`src/rtl/mux_sel_scan_if.sv`:
```
// Output stream of mux_sel_scan: the selected word, its channel index,
// an error flag, and the valid/ready handshake.
//   master: drives out_data/out_ch/out_err/out_valid, samples out_ready
//   slave : samples the word, drives out_ready
interface mux_sel_scan_if #(
  parameter int unsigned WIDTH = 8,
  parameter int unsigned SEL_W = 3
);
  logic [WIDTH-1:0] out_data;
  logic [SEL_W-1:0] out_ch;
  logic             out_err;
  logic             out_valid;
  logic             out_ready;

  modport master (
    output out_data, out_ch, out_err, out_valid,
    input  out_ready
  );

  modport slave (
    input  out_data, out_ch, out_err, out_valid,
    output out_ready
  );
endinterface

```
`src/rtl/mux_sel_scan.sv`:
```
// N-channel, W-bit registered multiplexer with a valid/ready output.
// Direct mode picks the channel from sel on a sel_valid request; scan mode
// steps a round-robin pointer once every SCAN_DIV clocks (digit scanning).
// Ports:
//   clk, rst_n      clock, asynchronous active-low reset
//   mode            0 = direct, 1 = scan (registered internally)
//   sel, sel_valid  direct-mode channel select and capture request
//   data_in         flattened channels, channel k = data_in[k*WIDTH +: WIDTH]
//   out_if          output word/channel/error with valid/ready handshake
module mux_sel_scan #(
  parameter int unsigned WIDTH    = 8,
  parameter int unsigned CHANNELS = 8,
  parameter int unsigned SEL_W    = 3,
  parameter int unsigned SCAN_DIV = 16
) (
  input  logic                      clk,
  input  logic                      rst_n,
  input  logic                      mode,
  input  logic [SEL_W-1:0]          sel,
  input  logic                      sel_valid,
  input  logic [CHANNELS*WIDTH-1:0] data_in,
  mux_sel_scan_if.master            out_if
);

  localparam int unsigned       PW        = (SCAN_DIV > 1) ? $clog2(SCAN_DIV) : 1;
  localparam logic [PW-1:0]     PRESC_MAX = PW'(SCAN_DIV - 1);
  localparam logic [SEL_W-1:0]  LAST_CH   = SEL_W'(CHANNELS - 1);

  typedef enum logic {
    MODE_DIRECT = 1'b0,
    MODE_SCAN   = 1'b1
  } mode_e;

  mode_e            mode_q, mode_d;
  logic [PW-1:0]    presc_q, presc_d;
  logic [SEL_W-1:0] ptr_q, ptr_d;
  logic             pend_q, pend_d;
  logic [WIDTH-1:0] data_q, data_d;
  logic [SEL_W-1:0] ch_q, ch_d;
  logic             err_q, err_d;
  logic             valid_q, valid_d;

  logic             switch_c;
  logic             slot_free;
  logic             tick;
  logic             cap;
  logic [SEL_W-1:0] cap_ch;
  logic [WIDTH-1:0] cap_word;
  logic             cap_err;

  always_comb begin
    mode_d    = mode_e'(mode);
    switch_c  = (mode_d != mode_q);
    slot_free = !valid_q || out_if.out_ready;
    tick      = (mode_q == MODE_SCAN) && (presc_q == PRESC_MAX);

    presc_d = presc_q;
    pend_d  = pend_q;
    ptr_d   = ptr_q;
    cap     = 1'b0;
    cap_ch  = ptr_q;

    if (switch_c) begin
      // Mode change restarts the cadence; no capture in this cycle.
      presc_d = '0;
      pend_d  = 1'b0;
      if (mode_d == MODE_SCAN) begin
        ptr_d = '0;
      end
    end else if (mode_q == MODE_SCAN) begin
      presc_d = tick ? '0 : presc_q + 1'b1;
      // A single pending flag absorbs any number of ticks under back-pressure,
      // so the pointer never skips a channel.
      if ((pend_q || tick) && slot_free) begin
        cap    = 1'b1;
        cap_ch = ptr_q;
        pend_d = 1'b0;
        ptr_d  = (ptr_q == LAST_CH) ? '0 : ptr_q + 1'b1;
      end else if (tick) begin
        pend_d = 1'b1;
      end
    end else begin
      if (sel_valid && slot_free) begin
        cap    = 1'b1;
        cap_ch = sel;
      end
    end

    // Out-of-range selects match no channel and therefore yield zero data.
    cap_word = '0;
    for (int unsigned k = 0; k < CHANNELS; k++) begin
      if (cap_ch == SEL_W'(k)) begin
        cap_word = data_in[k*WIDTH +: WIDTH];
      end
    end
    cap_err = (32'(cap_ch) >= CHANNELS);

    data_d  = data_q;
    ch_d    = ch_q;
    err_d   = err_q;
    valid_d = valid_q;
    if (cap) begin
      data_d  = cap_word;
      ch_d    = cap_ch;
      err_d   = cap_err;
      valid_d = 1'b1;
    end else if (slot_free) begin
      valid_d = 1'b0;
    end
  end

  always_ff @(posedge clk or negedge rst_n) begin
    if (!rst_n) begin
      mode_q  <= MODE_DIRECT;
      presc_q <= '0;
      ptr_q   <= '0;
      pend_q  <= 1'b0;
      data_q  <= '0;
      ch_q    <= '0;
      err_q   <= 1'b0;
      valid_q <= 1'b0;
    end else begin
      mode_q  <= mode_d;
      presc_q <= presc_d;
      ptr_q   <= ptr_d;
      pend_q  <= pend_d;
      data_q  <= data_d;
      ch_q    <= ch_d;
      err_q   <= err_d;
      valid_q <= valid_d;
    end
  end

  assign out_if.out_data  = data_q;
  assign out_if.out_ch    = ch_q;
  assign out_if.out_err   = err_q;
  assign out_if.out_valid = valid_q;

endmodule
```
`src/flat_wrapper.sv`:
```
// flat-port wrapper written by rule: the top's interface ports become plain ports
module mux_sel_scan_flat 
#(
  parameter int unsigned WIDTH    = 8,
  parameter int unsigned CHANNELS = 8,
  parameter int unsigned SEL_W    = 3,
  parameter int unsigned SCAN_DIV = 16
)
  (clk, rst_n, mode, sel, sel_valid, data_in, out_if_out_data, out_if_out_ch, out_if_out_err, out_if_out_valid, out_if_out_ready);
  mux_sel_scan_if #(.WIDTH(WIDTH), .SEL_W(SEL_W)) out_if_i ();
  input  logic clk;
  input  logic rst_n;
  input  logic mode;
  input  logic [SEL_W-1:0] sel;
  input  logic sel_valid;
  input  logic [CHANNELS*WIDTH-1:0] data_in;
  output wire logic [$bits(out_if_i.out_data)-1:0] out_if_out_data;
  output wire logic [$bits(out_if_i.out_ch)-1:0] out_if_out_ch;
  output wire logic [$bits(out_if_i.out_err)-1:0] out_if_out_err;
  output wire logic [$bits(out_if_i.out_valid)-1:0] out_if_out_valid;
  input wire logic [$bits(out_if_i.out_ready)-1:0] out_if_out_ready;
  assign out_if_out_data = out_if_i.out_data;
  assign out_if_out_ch = out_if_i.out_ch;
  assign out_if_out_err = out_if_i.out_err;
  assign out_if_out_valid = out_if_i.out_valid;
  assign out_if_i.out_ready = out_if_out_ready;
  mux_sel_scan #(.WIDTH(WIDTH), .CHANNELS(CHANNELS), .SEL_W(SEL_W), .SCAN_DIV(SCAN_DIV)) u_core (.clk(clk), .rst_n(rst_n), .mode(mode), .sel(sel), .sel_valid(sel_valid), .data_in(data_in), .out_if(out_if_i));
endmodule
```
`config.mk`:
```
export PLATFORM = asap7
export DESIGN_NAME = mux_sel_scan_flat
export DESIGN_NICKNAME = d
export VERILOG_FILES = /design/src/rtl/mux_sel_scan_if.sv /design/src/rtl/mux_sel_scan.sv /design/src/flat_wrapper.sv
export SDC_FILE = /design/constraint.sdc
export NUM_CORES = 1
export LEC_CHECK = 0
export ABC_AREA = 1
export BUFFER_PORTS_ARGS = -buffer_cell BUFx4_ASAP7_75t_R
export CORE_MARGIN = 1.2
export CORE_UTILIZATION = 38
export CORNER = WC
export CTS_CLUSTER_DIAMETER = 50
export CTS_CLUSTER_SIZE = 14
export DETAILED_ROUTE_END_ITERATION = 10
export PLACE_DENSITY = 0.7
export SYNTH_ARGS = -nofsm -noshare
export SYNTH_HDL_FRONTEND = slang
export SYNTH_SLANG_ARGS = --single-unit
```
`constraint.sdc`:
```
# times in ps, capacitances in fF
create_clock -name clk -period 490 [get_ports clk]
set_input_delay 98 -clock clk [delete_from_list [all_inputs] [get_ports clk]]
set_output_delay 98 -clock clk [all_outputs]
set_load 5 [all_outputs]
```
==> flow_metrics.env <==
export IMPL_setup_violations=0
export IMPL_grt_usage=0.0660
export IMPL_yosys_area_top_type_share=0.238
export IMPL_start_util=0.390
export IMPL_syn_area_per_cell_um2=0.130
export IMPL_worstReg2RegStart="u_core.mode_q$_DFF_PN0_"
export IMPL_maxCapViolCount=0
export IMPL_yosys_area_share_simple=0.477
export IMPL_setup_tns_final_ps=0
export IMPL_synth_cells=258
export IMPL_die_y_um=11.8
export IMPL_critPathSlowestCell="DFFASRHQNx1"
export IMPL_yosysTopAreaCell="DFFASRHQNx1"
export IMPL_ys_warnings_count=1
export IMPL_num_fill_cells=453
export IMPL_via_per_inst=5.70
export IMPL_clk_pin_slew_ps=56
export IMPL_cp_end_kind="flip-flop"
export IMPL_drc=0
export IMPL_skew_ps=5.80
export IMPL_timing_final_crit_period_ps=474
export IMPL_synthAdderAreaFrac=0
export IMPL_drt_wl_total_um=722
export IMPL_die_area_um2=139
export IMPL_reg2reg_slack_ps=16
export IMPL_worst_pin_slew_ps=90.2
export IMPL_cts_tree="built"
export IMPL_ios=85
export IMPL_cts_hold_buffers=0
export IMPL_max_slew_margin=0.718
export IMPL_cts_htree_levels=1
export IMPL_cp_cell_sequence="NAND2x2, NOR2x2, BUFx2, NAND3x1, NAND2x2, NOR2x2, BUFx6f, NAND2x1, OAI22x1, NOR2x1, AOI21x1"
export IMPL_synthTopCellsByArea="DFFASRHQNx1, NAND3x1, NAND2x1, INVx1, NOR2x1"
export IMPL_drt_pre_antenna_iters=4
export IMPL_diodes=0
export IMPL_drive_gt1_frac=0.375
export IMPL_areaGrowthSynthToFinish_pct=36.4
export IMPL_status="finished clean"
export IMPL_synth_xor_area_frac=0
export IMPL_wl_per_cell_um=1.64
export IMPL_cp_required_ps=536
export IMPL_io_buffers=83
export IMPL_worst_ep_arrival_time_ps=519
export IMPL_grt_pass1_wl_um=1190
export IMPL_fin_crit_sh=0.967
export IMPL_hp_class="in2async"
export IMPL_syn_area_um2=33.5
export IMPL_fin_nets=446
export IMPL_num_vias=2512
export IMPL_placed_cells=436
export IMPL_grt_max_degree=22
export IMPL_ir_drop_mv=2.38
export IMPL_finalNonFillerCells=441
export IMPL_critical_path_class="reg2reg"
export IMPL_synth_cell_type_count=27
export IMPL_design_core_area_um2=85.8
export IMPL_numCtsBuffers=3
export IMPL_postRouteAntennaNets=0
export IMPL_synth_seq_cells=21
export IMPL_grt_pass1_vias=2557
export IMPL_cp_max_fo=8
export IMPL_cts_sinks=21
export IMPL_root_buffer="BUFx2"
export IMPL_startpoint_type="flip-flop"
export IMPL_ys_seq_area_frac=0.238
export IMPL_synth_compound_area_share=0.169
export IMPL_fmax_mhz=2110
export IMPL_hold_viol_final=0
export IMPL_grt_ovfl_total=0
export IMPL_cp_startpoint="u_core.mode_q$_DFF_PN0_"
export IMPL_p_per_area_mw_per_mm2=6520
export IMPL_synth_comb_area_leader="simple AND/OR/NAND/NOR gates"
export IMPL_slew_viol_final=0
export IMPL_clockBufferDepth=2
export IMPL_gp_congestion=0.555
export IMPL_p_leak_nw=473
export IMPL_drt_initial_drc_count=31
export IMPL_hpwlAfterDp_um=635
export IMPL_max_stage_delay_ps=121
export IMPL_insertion_delay_ps=70
export IMPL_die_w_um=11.8
export IMPL_rows=34
export IMPL_fin_util=0.532
[cells by family after synthesis]
family / count (synthesis)
simple gates: 130
buf+inv: 57
compound gates: 48
flops: 21
other cells: 2
[per-layer routing]
| metal | global-route usage | vias to the layer above | share of wire | wire, µm |
|---|---|---|---|---|
| M1 | - | 1044 | - | - |
| M2 | 0.134 | 1297 | 0.36 | 258 |
| M3 | 0.127 | 119 | 0.46 | 334 |
| M4 | 0.0231 | 52 | 0.080 | 58 |
| M5 | 0.0409 | 0 | 0.097 | 70 |
| M6 | 0 | 0 | 0 | 0 |
| M7 | 0 | - | 0 | 0 |
[layout by cell type (no fill, tap or decap)]
cell type,netlist,routed
AND2x2,12,12
AND3x1,6,6
AO21x1,8,8
AOI211x1,2,2
AOI21x1,11,11
AOI22x1,1,1
BUFx12f,2,1
BUFx2,3,13
BUFx3,1,5
BUFx4,0,83
BUFx6f,4,7
DFFASRHQNx1,21,21
INVx1,41,40
INVx2,2,3
NAND2x1,27,26
NAND2x2,6,7
NAND3x1,49,49
NOR2x1,19,19
NOR2x2,4,4
NOR3x1,6,6
OA211x2,1,1
OA21x2,4,4
OAI21x1,14,14
OAI22x1,7,7
OR4x1,1,1
TIEHIx1,1,21
TIELOx1,1,1
[sequential cells by signal (all words and copies together), names as in the netlist]
name	cells
u_core.out_if.out_data	8
u_core.mode_q	1
u_core.out_if.out_ch	3
u_core.ptr_q	3
u_core.presc_q	4
u_core.pend_q	1
u_core.out_if.out_valid	1
[power by group]
part	internal, W	switching (W)	leakage (nW)	total [W]
sequential	0.0000549	0.00000937	48.8	0.0000643
clock	0.00000649	0.0000123	3.77	0.0000188
combinational	0.0000912	0.000123	421	0.000215
total	0.000153	0.000145	473	0.000298
[through the flow]
step           hold WS, ps  cell area (µm²)  setup WS, ps  power (W)
6_report              28.0             45.7          16.2   0.000298
5_1_grt               25.3             45.7        -0.575   0.000312
4_1_cts               27.4             45.4          10.6   0.000296
3_5_place_dp          84.4             45.1         -8.15   0.000277
3_3_place_gp          83.3             45.1         -3.61   0.000276
2_1_floorplan         69.8             34.4          32.1   0.000226
[Yosys cell counts]
cell type	instances
NAND3x1	49
INVx1	41
NAND2x1	27
DFFASRHQNx1	21
NOR2x1	19
OAI21x1	14
AND2x2	12
AOI21x1	11
AO21x1	8
OAI22x1	7
AND3x1	6
NAND2x2	6
NOR3x1	6
BUFx4f	4
BUFx6f	4
NOR2x2	4
OA21x2	4
BUFx2	3
AOI211x1	2
BUFx12f	2
INVx2	2
AOI22x1	1
BUFx3	1
OA211x2	1
OR4x1	1
TIEHIx1	1
TIELOx1	1
[final cells by class]
cell class,instances,area [µm²],share of cell area
Clock buffer,4,0.292,0.00639
Multi-Input combinational cell,178,21.7,0.475
Timing Repair Buffer,105,10.8,0.238
Tap cell,68,1.98,0.0434
Tie cell,22,0.962,0.0211
Inverter,43,1.92,0.0421
Sequential cell,21,7.96,0.174
[final timing paths]
| check | end | cells past startpoint |
|---|---|---|
| worst max-delay path | u_core.out_if.out_data[1]$_DFFE_PN0P_ | 11 |
| max in group asynchronous | u_core.out_if.out_data[7]$_DFFE_PN0P_ | 1 |
| min in group clk | u_core.out_if.out_data[3]$_DFFE_PN0P_ | 3 |
| worst max register to register | u_core.out_if.out_data[1]$_DFFE_PN0P_ | 11 |
| worst min-delay path | u_core.presc_q[2]$_DFFE_PN0P_ | 1 |
| worst min register to register | u_core.presc_q[3]$_DFFE_PN0P_ | 1 |
[worst max-delay path, delay by kind of cell, from the launching register on]
kind	cells	cell delay, ps
and+or+nand+nor	7	198
buffers and inverters	2	81
AOI/OAI and AO/OA	2	46
DFF	1	121
[timing repair]
action,4_1_cts,5_1_grt
setup endpoints to repair,0,7
resized for setup,0,4
setup buffers,0,1
Power figures use the tool's default switching activity.
